<file path="src/rtl/proc_pkg.sv">
// proc_pkg: shared constants, widths and fetch state encoding for the downsampling processor
package proc_pkg;
  localparam int AW = 8;
  localparam int DW = 8;
  localparam logic [AW-1:0] RESET_PC = 8'h00;
  localparam logic [DW-1:0] HALT_OP = 8'hFF;
  localparam int LONG_BIT = 7;
  typedef enum logic [2:0] {IDLE, F_OP, C_OP, C_OPR, ISSUE, HALT} state_t;
endpackage

</file>
<file path="src/rtl/fetch_unit.sv">
// fetch_unit: PC/fetch FSM; drives iAddr/FETCH, captures instr into ir/opr, issues via ir_valid/ir_ready, pc_load redirect, halt on HALT_OP
module fetch_unit
  import proc_pkg::*;
(
  input  logic          clk,
  input  logic          rst_n,
  input  logic          start,
  output logic [AW-1:0] iAddr,
  output logic          FETCH,
  input  logic [DW-1:0] instr,
  output logic [DW-1:0] ir,
  output logic [DW-1:0] opr,
  output logic          ir_valid,
  input  logic          ir_ready,
  input  logic          pc_load,
  input  logic [AW-1:0] pc_target,
  output logic [AW-1:0] pc,
  output logic          halted
);
  state_t state;
  logic long_op;
  assign long_op = instr != HALT_OP && instr[LONG_BIT];
  assign iAddr = pc;
  assign FETCH = state == F_OP || (state == C_OP && long_op);
  assign ir_valid = state == ISSUE;
  assign halted = state == HALT;
  always_ff @(posedge clk or negedge rst_n)
    if (!rst_n) begin
      state <= IDLE;
      pc <= RESET_PC;
      ir <= '0;
      opr <= '0;
    end else begin
      case (state)
        IDLE: state <= start ? F_OP : IDLE;
        F_OP: begin
          pc <= pc + 1'b1;
          state <= C_OP;
        end
        C_OP: begin
          ir <= instr;
          opr <= long_op ? opr : '0;
          pc <= long_op ? pc + 1'b1 : pc;
          state <= long_op ? C_OPR : ISSUE;
        end
        C_OPR: begin
          opr <= instr;
          state <= ISSUE;
        end
        ISSUE: if (ir_ready) begin
          state <= ir == HALT_OP ? HALT : F_OP;
          pc <= (ir != HALT_OP && pc_load) ? pc_target : pc;
        end
        HALT: if (start) begin
          pc <= RESET_PC;
          state <= F_OP;
        end
        default: state <= IDLE;
      endcase
    end
endmodule

</file>
<file path="config.mk">
export PLATFORM = ihp-sg13g2
export DESIGN_NAME = fetch_unit
export DESIGN_NICKNAME = d
export VERILOG_FILES = /design/src/rtl/proc_pkg.sv /design/src/rtl/fetch_unit.sv
export SDC_FILE = /design/constraint.sdc
export NUM_CORES = 1
export LEC_CHECK = 0
export ABC_CLOCK_PERIOD_IN_PS = 2700
export BUFFER_PORTS_ARGS = -buffer_cell sg13g2_buf_2
export CAP_MARGIN = 5
export CELL_PAD_IN_SITES_DETAIL_PLACEMENT = 2
export CELL_PAD_IN_SITES_GLOBAL_PLACEMENT = 2
export CORE_MARGIN = 20
export CORE_UTILIZATION = 30
export DETAILED_ROUTE_END_ITERATION = 8
export PLACE_DENSITY_LB_ADDON = 0.12
export SETUP_SLACK_MARGIN = 0.15
export SLEW_MARGIN = 15
export SYNTH_ARGS = -nofsm -noshare
export SYNTH_HDL_FRONTEND = slang
export SYNTH_SLANG_ARGS = --single-unit
</file>
<file path="constraint.sdc">
create_clock -name clk -period 2.7 [get_ports clk]
set_clock_uncertainty 0.2 [all_clocks]
set_input_delay 0.135 -clock clk [delete_from_list [all_inputs] [get_ports clk]]
set_output_delay 0.135 -clock clk [all_outputs]
set_load 0.1 [all_outputs]
</file>
=== Word-level counts from Yosys, hierarchy flattened ===
Cells that the tools add are included.

* $add $sub $neg: 1
* Multiply operators: 0
* Div/mod/pow operators: 0
* Order comparisons: 0
* Equality and inequality tests: 13
* Shifts and indexed selects: 0
* Multiplexer cells: 13
* Bitwise logic cells: 0
* Reductions and logical operators: 10

{| class="wikitable"
|+ Operators with widths
! cell !! number
|-
| $mux W8 || 5
|-
| $pmux W8 S4 || 1
|-
| $pmux W3 S6 || 1
|-
| $ne A8 B8 Y1 const B || 2
|-
| $pmux W8 S2 || 1
|-
| $mux W3 || 4
|-
| $add A8 B1 Y8 const B || 1
|-
| $eq A8 B8 Y1 const B || 1
|-
| $eq A3 B2 Y1 const B || 2
|-
| $eq A3 B3 Y1 const B || 2
|-
| $ne A2 B2 Y1 const B || 3
|-
| $reduce_and A5 Y1 || 1
|-
| $ne A2 B1 Y1 const B || 2
|-
| $reduce_and A2 Y1 || 2
|-
| $reduce_bool A4 Y1 || 1
|-
| $eq A3 B1 Y1 const B || 1
|-
| $logic_and A1 B1 Y1 || 3
|-
| $logic_not A3 Y1 || 1
|-
| $reduce_bool A2 Y1 || 1
|-
| $logic_or A1 B1 Y1 || 1
|-
| $mux W1 || 1
|}

* Register bits: 27
* Latch bits: 0
* Bits in writable memories: 0
* Bits in read-only memories: 0
* Bits of input ports: 21
* Logic and storage cells: 41
* Memories: 0

=== Logic depth before layout (Yosys ltp) ===
Gate-level depths: netlist of run 1.

* Depth in word-level cells: 5
* Depth in mapped cells: 8
* Gate-level depth less buffers: 5

=== Least setup slack after synthesis of run 1 ===
No wires, ideal clock.

* Kind: register to register
* Start point: register state[2]
* End point: register pc[4] (netlist: iAddr[4])
* Arrival time: 1,595 ps
* Data required time: 2,379 ps
* Path slack: 784 ps
* Cell stages (with the launch flop): 7
* Clock period less this slack: 1,916 ps
* Cell sequence: dfrbpq_1 -> nand2b_1 -> buf_1 -> nor2_1 -> a21o_1 -> and3_1 -> a21o_1

* Longest elaborated chain between the ends: 3
* Elaborated cells between the ends (all ways): 11

{| class="wikitable"
|+ Ends and longest elaborated chain
! item !! RTL line !! RTL
|-
| start: declaration || fetch_unit.sv:20 || <nowiki>state_t state;</nowiki>
|-
| start signal: assignment || fetch_unit.sv:35 || <nowiki>IDLE: state <= start ? F_OP : IDLE;</nowiki>
|-
| start signal: assignment || fetch_unit.sv:44 || <nowiki>state <= long_op ? C_OPR : ISSUE;</nowiki>
|-
| start signal: assignment || fetch_unit.sv:51 || <nowiki>state <= ir == HALT_OP ? HALT : F_OP;</nowiki>
|-
| $eq A3 B3 Y1 * || n/a ||
|-
| net ir_valid || fetch_unit.sv:13 || <nowiki>output logic ir_valid,</nowiki>
|-
| $ne A2 B1 Y1 (no line) / $reduce_bool A4 Y1 (equally long branches) || n/a ||
|-
| $reduce_and A5 Y1 (no line) || n/a ||
|-
| end signal: assignment || fetch_unit.sv:37 || <nowiki>pc <= pc + 1'b1;</nowiki>
|-
| end signal: assignment || fetch_unit.sv:43 || <nowiki>pc <= long_op ? pc + 1'b1 : pc;</nowiki>
|-
| end signal: assignment || fetch_unit.sv:52 || <nowiki>pc <= (ir != HALT_OP && pc_load) ? pc_target : pc;</nowiki>
|-
| end: declaration || fetch_unit.sv:17 || <nowiki>output logic [AW-1:0] pc,</nowiki>
|}

Mark *: on every way through the listed nets, which the timed path passes. The rest lies on a longest branch.
A chain may end at the register's enable or synchronous reset.

=== Worst setup path after layout of run 1 ===
* Start point: input instr[3]
* End point: output FETCH

* Longest elaborated chain between the ends: 4

{| class="wikitable"
|+ Ends and longest elaborated chain
! item !! RTL line !! RTL
|-
| start: declaration || fetch_unit.sv:10 || <nowiki>input logic [DW-1:0] instr,</nowiki>
|-
| $ne A8 B8 Y1 || fetch_unit.sv:22 || <nowiki>assign long_op = instr != HALT_OP && instr[LONG_BIT];</nowiki>
|-
| $logic_and A1 B1 Y1 || fetch_unit.sv:22 ||
|-
| $logic_and A1 B1 Y1 || fetch_unit.sv:24 || <nowiki>assign FETCH = state == F_OP || (state == C_OP && long_op);</nowiki>
|-
| $logic_or A1 B1 Y1 || fetch_unit.sv:24 ||
|-
| end: declaration || fetch_unit.sv:9 || <nowiki>output logic FETCH,</nowiki>
|}

Every way passes these cells.

==> flow_metrics.py, run 1 <==
metrics = {
    "final_layout": {
        "n_fill_cell": 532,
        "area_growth_pct": 27.21,
        "drive_gt1_frac": 0.3029,
        "antenna_cells": 0,
        "layout.cells.non_filler": 208,
        "layout.nets": 230,
        "final_cell_mix": "buf_2, dfrbpq_1, inv_1, a22oi_1, dlygate4sd3_1",
        "layout_commonest_cell": "buf_2",
    },
    "placement": {
        "hpwlAfterDp_um": 5358,
        "gp_congestion": 0.5191,
        "numPortBuffers": 55,
        "place_inst": 190,
    },
    "floorplanning": {
        "rows": 23,
        "tap_cells": 0,
        "pin_count": 56,
        "start_util": 0.3162,
        "core_area_um2": 7929,
        "die_y_um": 131.4,
        "dieArea_um2": 17270,
        "dieWidth_um": 131.4,
    },
    "yosys": {
        "ys_seq_elements": 27,
        "netlist_instances": 142,
        "synth.yosys.warnings": 1,
        "netlist_area_um2": 2508,
        "ys_seq_area_frac": 0.5276,
        "synth_area_per_cell_um2": 17.66,
        "synth.net_count": 163,
        "synthDistinctLibCells": 26,
    },
    "detailed_routing": {
        "wire_per_inst_um": 32.05,
        "drc_errors": 0,
        "dr.pass1.iters": 3,
        "vias": 1236,
        "ant_nets": 0,
        "drt_iter0_markers": 20,
        "wl_um": 6667,
        "vias_per_cell": 5.942,
    },
    "pwr": {
        "power_density_nw_per_um2": 761.8,
        "leakagePower_nw": 310.9,
        "peakVddDrop_mv": 4.685,
        "power_mw": 2.430,
    },
    "cts": {
        "ctsResizeCount": 0,
        "tritoncts": "done",
        "post-cts-setup-buffers": 0,
        "numCtsBuffers": 5,
        "cts_hold_buf": 12,
        "cts_sinks": 27,
        "htreeDepth": 2,
        "clockBufferDepth": 2,
        "clk_pin_slew_ps": 50,
        "cts_root_buf": "buf_4",
        "clkLatencyLatePin_ps": 200,
    },
    "global_route": {
        "grt_pass1_vias": 1432,
        "antenna_found_initial": 0,
        "grt_use_total": 0.05351,
        "grt_overflow": 0,
        "grt_first_pass_wirelength_um": 10190,
        "grt_max_degree": 9,
    },
    "sta": {
        "rsz0062_at_grt": "no",
        "setup_viol": 0,
        "slew_headroom": 0.8733,
        "hold_viol": 0,
        "fmax_mhz": 595.7,
        "fin_setup_tns_ps": 0,
        "tightest_slew_ps": 317.6,
        "drv_slew": 0,
        "fanout_violations": 0,
        "fin_crit_ps": 1679,
        "fin_crit_sh": 0.6217,
    },
    "critical_path": {
        "crit_type": "in -> out",
        "crit_end": "FETCH",
        "worst_r2r_endpoint": "iAddr[0]",
        "crit_start": "instr[3]",
        "crit_path_start_kind": "input port",
        "worst_setup_path_end_kind": "primary output",
        "rrSetupSlack_ps": 1180,
        "reg2reg_depth": 6,
        "arrival_ps": 1340,
        "worst_ep_required_time_ps": 2370,
        "critical_path.max_fanout": 3,
        "r2r_start": "state[0]",
    },
    "hold_path": {
        "hp-class": "in -> reg",
        "min_from": "pc_target[7]",
    },
    "flow_run": {
        "maxCapViolCount": 0,
    },
    "run_status": {
        "status": "finished, final reports clean",
    },
}
[stage by stage]
stage | area (um2) | hold slack, ps | util | setup slack [ps]
floorplan | 2508 | 32.01 | - | 784.5
global placement | 2916 | 106.3 | 0.3677 | 1272
detailed placement | 2916 | 110.7 | 0.3677 | 1190
CTS | 3190 | 19.14 | 0.4023 | 1002
global route | 3190 | 24.69 | 0.4023 | 935.7
finish | 3190 | 24.40 | 0.4023 | 1021
[worst max-delay path, stage by stage]
cell and delay [ps]:
dlygate4sd3_1 340, buf_2 90, nand4_1 110, o21ai_1 190, or2_1 170, a21oi_1 90, buf_2 200
[registers in the layout, summed over array words and instances, names as in the netlist]
name / flops
iAddr: 8
ir: 8
opr: 8
state: 3
[worst min path at each step]
stage	depth (start not counted)	slack (ps)	end
5_1_grt	4	20	iAddr[7]
3_5_place_dp	2	110	opr[7]
2_1_floorplan	0	30	iAddr[0]
6_report	4	20	iAddr[7]
3_3_place_gp	2	110	opr[2]
4_1_cts	4	20	iAddr[7]
[synthesized netlist by cell type]
cell type,n,area share
mux2_1,11,0.080
inv_4,1,0.0043
dfrbpq_1,27,0.53
buf_4,1,0.0058
nor2_1,3,0.0087
or2_1,1,0.0036
nor3_1,1,0.0036
nor2b_2,1,0.0051
o21ai_1,11,0.040
nor2b_1,2,0.0072
nand3_1,9,0.033
buf_8,2,0.019
xnor2_1,1,0.0058
buf_1,12,0.035
nand4_1,3,0.013
and3_1,1,0.0051
nand2_2,1,0.0043
and4_1,3,0.017
nand2_1,6,0.017
a21o_1,7,0.035
inv_1,14,0.030
nand2b_1,3,0.011
a21oi_1,3,0.011
and2_1,2,0.0072
xor2_1,1,0.0058
a22oi_1,15,0.065
[per-layer routing]
layer	up-vias	routed length, um	global-route usage
Metal5	-	0	0
Metal4	0	34	0
Metal3	4	2941	0.08291
Metal1	644	-	-
Metal2	588	3692	0.1381
[where the power goes]
group,internal [mW],switching [mW],total [mW]
sequential,0.790,0.103,0.892
clock,0.0697,0.0860,0.156
combinational,0.323,1.06,1.38
[area by class of cell]
type | instances | area (um2) | share of cell area
clock buffer | 5 | 72.58 | 0.02275
sequential | 27 | 1323 | 0.4147
timing repair buffer | 75 | 753.0 | 0.2361
inverter | 15 | 87.09 | 0.02730
clock inverter | 1 | 5.443 | 0.001706
multi-input combinational | 85 | 948.9 | 0.2975
[cell families (layout without fill, tap and decap cells)]
logic type | Yosys count | count (layout) | share of synthesized area
muxes | 11 | 11 | 0.07961
DFF | 27 | 27 | 0.5276
and+or+nand+nor | 36 | 36 | 0.1361
xor gates and xnor gates | 2 | 2 | 0.01158
buffers and inverters | 30 | 96 | 0.09409
AOI/OAI and AO/OA | 36 | 36 | 0.1510
Power figures use the tool's default switching activity.
==> run 2: changes to the inputs <==
--- a/config.mk
+++ b/config.mk
@@ -5,13 +5,14 @@
 export SDC_FILE = /design/constraint.sdc
 export NUM_CORES = 1
 export LEC_CHECK = 0
-export ABC_CLOCK_PERIOD_IN_PS = 2700
+export ABC_AREA = 1
+export ABC_CLOCK_PERIOD_IN_PS = 1500
 export BUFFER_PORTS_ARGS = -buffer_cell sg13g2_buf_2
 export CAP_MARGIN = 5
 export CELL_PAD_IN_SITES_DETAIL_PLACEMENT = 2
 export CELL_PAD_IN_SITES_GLOBAL_PLACEMENT = 2
 export CORE_MARGIN = 20
-export CORE_UTILIZATION = 30
+export CORE_UTILIZATION = 27
 export DETAILED_ROUTE_END_ITERATION = 8
 export PLACE_DENSITY_LB_ADDON = 0.12
 export SETUP_SLACK_MARGIN = 0.15
==> constraint.sdc (replaced) <==
create_clock -name clk -period 1.5 [get_ports clk]
set_clock_uncertainty 0.2 [all_clocks]
set_input_delay 0.075 -clock clk [delete_from_list [all_inputs] [get_ports clk]]
set_output_delay 0.075 -clock clk [all_outputs]
set_load 0.1 [all_outputs]
==> run 2 against run 1 <==
Compared with the run above: the flow now finishes with violations (negative hold slack); via count is 15% higher; die area is 8.9% higher; combinational power rose by 110%; first-iteration DRC count increased to 3.0 times the previous value; global-route usage is essentially flat; synthesized cell count grew 22%; largest power group unchanged.
==> flow_metrics.py, run 2 <==
metrics = {
    "final_layout": {
        "drive_gt1_frac": 0.3897,
        "layout_commonest_cell": "buf_2",
        "final_cell_mix": "buf_2, nand2_1, buf_1",
        "layout.nets": 292,
        "n_fill_cell": 618,
        "area_growth_pct": 43.66,
        "antenna_cells": 0,
    },
    "detailed_routing": {
        "vias_per_cell": 5.246,
        "ant_nets": 0,
        "dr.pass1.iters": 4,
        "drt_iter0_markers": 60,
        "drc_errors": 0,
        "wl_um": 7463,
        "vias": 1427,
        "wire_per_inst_um": 27.44,
    },
    "floorplanning": {
        "tap_cells": 0,
        "core_area_um2": 8796,
        "dieWidth_um": 137.1,
        "dieArea_um2": 18810,
        "die_y_um": 137.1,
        "start_util": 0.2896,
        "pin_count": 56,
        "rows": 24,
    },
    "sta": {
        "hold_slack_ps": -1.306,
        "fanout_violations": 0,
        "layout_setup_ws_ps": 196.2,
        "setup_viol": 0,
        "drv_slew": 0,
        "fin_crit_ps": 1304,
        "rsz0062_at_grt": "yes",
        "slew_headroom": 0.8984,
        "tightest_slew_ps": 254.7,
        "fin_setup_tns_ps": 0,
        "fmax_mhz": 767.0,
        "hold_viol": 1,
        "fin_crit_sh": 0.8692,
    },
    "yosys": {
        "netlist_top_cells_count": "nand2_1, dfrbpq_1, o21ai_1, inv_1, nand3_1",
        "netlist_instances": 173,
        "ys_seq_area_frac": 0.5192,
        "synthMostInstantiatedCell": "nand2_1",
        "ys.flop_type": "dfrbpq_1",
        "synthDistinctLibCells": 20,
        "yosysTopAreaCell": "dfrbpq_1",
        "synth_top_cell_area_share": 0.5192,
        "ys_seq_elements": 27,
        "synth.net_count": 194,
        "netlist_area_um2": 2547,
        "synth.yosys.warnings": 1,
        "synth_area_per_cell_um2": 14.72,
        "synthTopCellsByArea": "dfrbpq_1, nand2_1, o21ai_1, nand3_1, inv_1",
    },
    "global_route": {
        "grt_pass1_vias": 1590,
        "metal3_usage": 0.08036,
        "grt_first_pass_wirelength_um": 11090,
        "busiest_layer": "Metal2",
        "grt.metal2_usage": 0.1393,
        "grt_overflow": 0,
        "grt_max_degree": 9,
        "grt_use_total": 0.05307,
        "gr-usage-metal4": 0,
        "antenna_found_initial": 0,
    },
    "pwr": {
        "power_density_nw_per_um2": 1326,
        "peakVddDrop_mv": 6.600,
        "power_mw": 4.854,
        "leakagePower_nw": 335.7,
    },
    "cts": {
        "numCtsBuffers": 5,
        "clockBufferDepth": 2,
        "clk_pin_slew_ps": 50,
        "cts_sinks": 27,
        "tritoncts": "done",
        "cts_root_buf": "buf_4",
        "clkLatencyLatePin_ps": 200,
        "htreeDepth": 2,
    },
    "placement": {
        "numPortBuffers": 55,
        "dpl_worst_slack_ps": 88.81,
        "hpwlAfterDp_um": 5691,
        "gp_congestion": 0.5159,
    },
    "critical_path": {
        "worst_ep_required_time_ps": 1220,
        "crit_type": "reg -> out",
        "arrival_ps": 1030,
        "worst_setup_path_end_kind": "primary output",
        "crit_path_start_kind": "register",
        "critical_path.max_fanout": 5,
    },
    "run_status": {
        "status": "finished with violations",
        "violations": "negative hold slack",
    },
    "flow_run": {
        "maxCapViolCount": 0,
    },
    "hold_path": {
        "hp-class": "in -> reg",
    },
}
run 2: metrics by stage:
step,area (um2),utilization,std cells,hold slack [ps]
after floorplan,2573,-,173,-27.99
after global placement,3088,0.3511,230,80.21
after detailed placement,3088,0.3511,230,83.03
after CTS,3518,0.4000,261,-7.969
after global routing,3660,0.4160,272,10.03
final,3660,0.4160,272,-1.306
run 2: power breakdown:
part | internal [mW] | total [mW] | switching, mW
clock | 0.140 | 0.299 | 0.158
combinational | 0.697 | 2.85 | 2.16
sequential | 1.50 | 1.70 | 0.200
total | 2.34 | 4.85 | 2.52
run 2: critical path, cell delays in order (launching register included):
cell and delay [ps]:
dfrbpq_2 210, inv_4 40, nor2_2 80, nand2_2 60, nor2_2 70, nand2_1 80, buf_2 100, nand2_1 60
buf_8 120
run 2: path summary, 6_finish.rpt:
path                                   start  cells after the start        to  slack [ps]
worst max-delay path                state[1]                      8     FETCH         200
worst min register to register        opr[3]                      2    opr[3]         100
min in group asynchronous              rst_n                      2  state[0]         280
worst max register to register      state[2]                     10  iAddr[1]         210
max in group asynchronous              rst_n                      3  iAddr[0]         520
worst min-delay path            pc_target[7]                      4  iAddr[7]          -1
run 2: cells by family (layout without fill, tap and decap cells):
kind of cell	count (synthesis)	count (layout)	share of synthesized area
simple gates	82	82	0.2735
compound gates	33	33	0.1246
buf+inv	31	130	0.08262
flops	27	27	0.5192
run 2: area by class of cell:
| type | count | area, um2 | area share |
|---|---|---|---|
| sequential | 27 | 1350 | 0.3689 |
| clock inverter | 1 | 5.443 | 0.001487 |
| clock buffer | 7 | 87.09 | 0.02380 |
| inverter | 21 | 132.5 | 0.03619 |
| multi-input combinational | 115 | 1038 | 0.2836 |
| timing repair buffer | 101 | 1047 | 0.2861 |
run 2: per-layer routing:
layer / routed length [um] / share of wire
Metal3: 3067 / 0.41
Metal4: 46 / 0.0062
Metal5: 0 / 0
Metal2: 4349 / 0.58
run 2: repair_timing:
| action | 4_1_cts | 5_1_grt |
|---|---|---|
| endpoints found under the setup margin | 9 | 10 |
| endpoints found under the hold margin | 25 | 0 |
| resized for setup | 5 | 14 |
| setup buffers | 7 | 11 |
| pin swaps | 2 | 7 |
| hold buffers | 16 | 0 |
==> run 3: changes to the inputs <==
--- a/config.mk
+++ b/config.mk
@@ -9,7 +9,7 @@
 export ABC_CLOCK_PERIOD_IN_PS = 1500
 export BUFFER_PORTS_ARGS = -buffer_cell sg13g2_buf_2
 export CAP_MARGIN = 5
-export CELL_PAD_IN_SITES_DETAIL_PLACEMENT = 2
+export CELL_PAD_IN_SITES_DETAIL_PLACEMENT = 1
 export CELL_PAD_IN_SITES_GLOBAL_PLACEMENT = 2
 export CORE_MARGIN = 20
 export CORE_UTILIZATION = 27
==> run 3 against run 2 <==
Compared with the run above: the flow now finishes without violations; worst setup slack improved by 31 ps; worst hold slack improved by 5.7 ps; non-clock buffer count increased by 2; fmax increased by 2.4%; global-route usage decreased by 0.41 points; register-to-register slack improved by 20 ps; core utilization unchanged; sequential share of layout area unchanged; critical path type is now reg -> reg; highest routed layer unchanged.
==> flow_metrics.py, run 3 (synthesis results as in run 2) <==
metrics = {
    "final_layout": {
        "layout.nets": 294,
        "multi_input_area_um2": 1029,
        "layout_commonest_cell": "buf_2",
        "layout.cells.non_filler": 273,
        "drive_gt1_frac": 0.3736,
        "final_cell_mix": "buf_2, nand2_1, buf_1",
        "regArea_um2": 1350,
        "n_fill_cell": 648,
        "antenna_cells": 0,
        "finalInstanceArea_um2": 3660,
        "area_growth_pct": 43.66,
    },
    "pwr": {
        "peakVddDrop_mv": 10.32,
        "p_clk_frac": 0.061,
        "swShare": 0.5143,
        "power_switching_mw": 2.463,
        "p_seq_frac": 0.353,
        "leakagePower_nw": 319.4,
        "power_mw": 4.788,
        "power_density_nw_per_um2": 1308,
        "p_int_mw": 2.325,
        "p_comb_frac": 0.587,
    },
    "sta": {
        "slew_headroom": 0.9047,
        "fanout_violations": 0,
        "fin_crit_sh": 0.8484,
        "fin_setup_tns_ps": 0,
        "setup_viol": 0,
        "hold_viol": 0,
        "drv_slew": 0,
        "fin_crit_ps": 1273,
        "tightest_slew_ps": 238.9,
        "rsz0062_at_grt": "yes",
        "fmax_mhz": 785.8,
    },
    "run_status": {
        "status": "finished, final reports clean",
    },
    "placement": {
        "numPortBuffers": 55,
        "place_inst": 230,
        "dpl_cell_area_um2": 3088,
        "hpwlAfterDp_um": 5343,
        "gp_congestion": 0.5159,
    },
    "global_route": {
        "grt_max_degree": 9,
        "grt_pass1_vias": 1553,
        "grt_overflow": 0,
        "antenna_found_initial": 0,
        "grt_first_pass_wirelength_um": 10260,
        "grt_use_total": 0.04901,
    },
    "floorplanning": {
        "die_y_um": 137.1,
        "rows": 24,
        "tap_cells": 0,
        "core_area_um2": 8796,
        "dieWidth_um": 137.1,
        "pin_count": 56,
        "start_util": 0.2896,
        "dieArea_um2": 18810,
    },
    "cts": {
        "cts_sinks": 27,
        "clockBufferDepth": 2,
        "cts_root_buf": "buf_4",
        "numCtsBuffers": 5,
        "clkLatencyLatePin_ps": 200,
        "clk_pin_slew_ps": 50,
        "tritoncts": "done",
        "htreeDepth": 2,
    },
    "detailed_routing": {
        "vias": 1449,
        "ant_nets": 0,
        "drc_errors": 0,
        "vias_per_cell": 5.308,
        "drt_iter0_markers": 47,
        "wl_metal4_um": 82,
        "wl_metal2_um": 3898,
        "dr.pass1.iters": 4,
        "metal3_length_um": 2951,
        "wl_um": 6931,
        "wire_per_inst_um": 25.39,
    },
    "critical_path": {
        "crit_path_start_kind": "register",
        "arrival_ps": 1150,
        "critical_path.max_fanout": 8,
        "crit_type": "reg -> reg",
        "worst_ep_required_time_ps": 1370,
        "worst_setup_path_end_kind": "register",
    },
    "flow_run": {
        "maxCapViolCount": 0,
    },
    "hold_path": {
        "hp-class": "in -> reg",
    },
}
-- run 3: power by group through the flow --
stage	sequential (mW)	combinational [mW]	clock, mW
2_1_floorplan	2.69	1.10	0
3_3_place_gp	1.69	2.62	0
3_5_place_dp	1.70	2.64	0
4_1_cts	1.69	2.71	0.302
5_1_grt	1.73	2.97	0.325
6_report	1.69	2.81	0.290
-- run 3: what timing repair did --
| action | CTS | global route |
|---|---|---|
| hold buffers | 17 | 0 |
| endpoints found under the hold margin | 26 | 0 |
| resized for setup | 3 | 12 |
| setup buffers | 6 | 13 |
| pin swaps | 3 | 7 |
| setup endpoints to repair | 9 | 10 |
-- run 3: layout make-up --
| cell class | instances | share of cell area |
|---|---|---|
| clock buffer | 6 | 0.02181 |
| sequential | 27 | 0.3689 |
| clock inverter | 1 | 0.001487 |
| multi-input combinational | 115 | 0.2811 |
| inverter | 21 | 0.03520 |
| timing repair buffer | 103 | 0.2915 |
-- run 3: worst paths after layout --
check | from | slack [ps] | end | cells after the start
max | state[1] | 230 | iAddr[3] | 10
min reg2reg | opr[0] | 100 | opr[0] | 2
max reg2reg | state[1] | 230 | iAddr[3] | 10
min in group asynchronous | rst_n | 280 | state[0] | 2
max in group asynchronous | rst_n | 510 | iAddr[7] | 3
min | pc_target[7] | 4 | iAddr[7] | 4
-- run 3: per-stage QoR --
stage | worst slack [ps] | utilization | hold WS (ps)
final | 227.4 | 0.4160 | 4.415
after global routing | 135.3 | 0.4160 | 18.16
after CTS | 162.4 | 0.3991 | 0.8131
after detailed placement | 54.71 | 0.3511 | 85.15
after global placement | 156.0 | 0.3511 | 80.21
after floorplan | 156.2 | - | -27.99
-- run 3: worst max-delay path: stages, from the launching register on --
cell and delay (ps):
dfrbpq_2 210, inv_4 40, nor2_2 70, nand2_2 60
nor2_2 80, buf_1 90, a21oi_2 80, nor2_2 120
buf_8 120, nand2_2 40, o21ai_1 40
-- run 3: metal layers --
| layer | GRT usage | vias to the layer above | part of all wire |
|---|---|---|---|
| Metal1 | - | 774 | - |
| Metal2 | 0.1260 | 664 | 0.56 |
| Metal3 | 0.07613 | 11 | 0.43 |
| Metal4 | 0 | 0 | 0.012 |
| Metal5 | 0 | - | 0 |
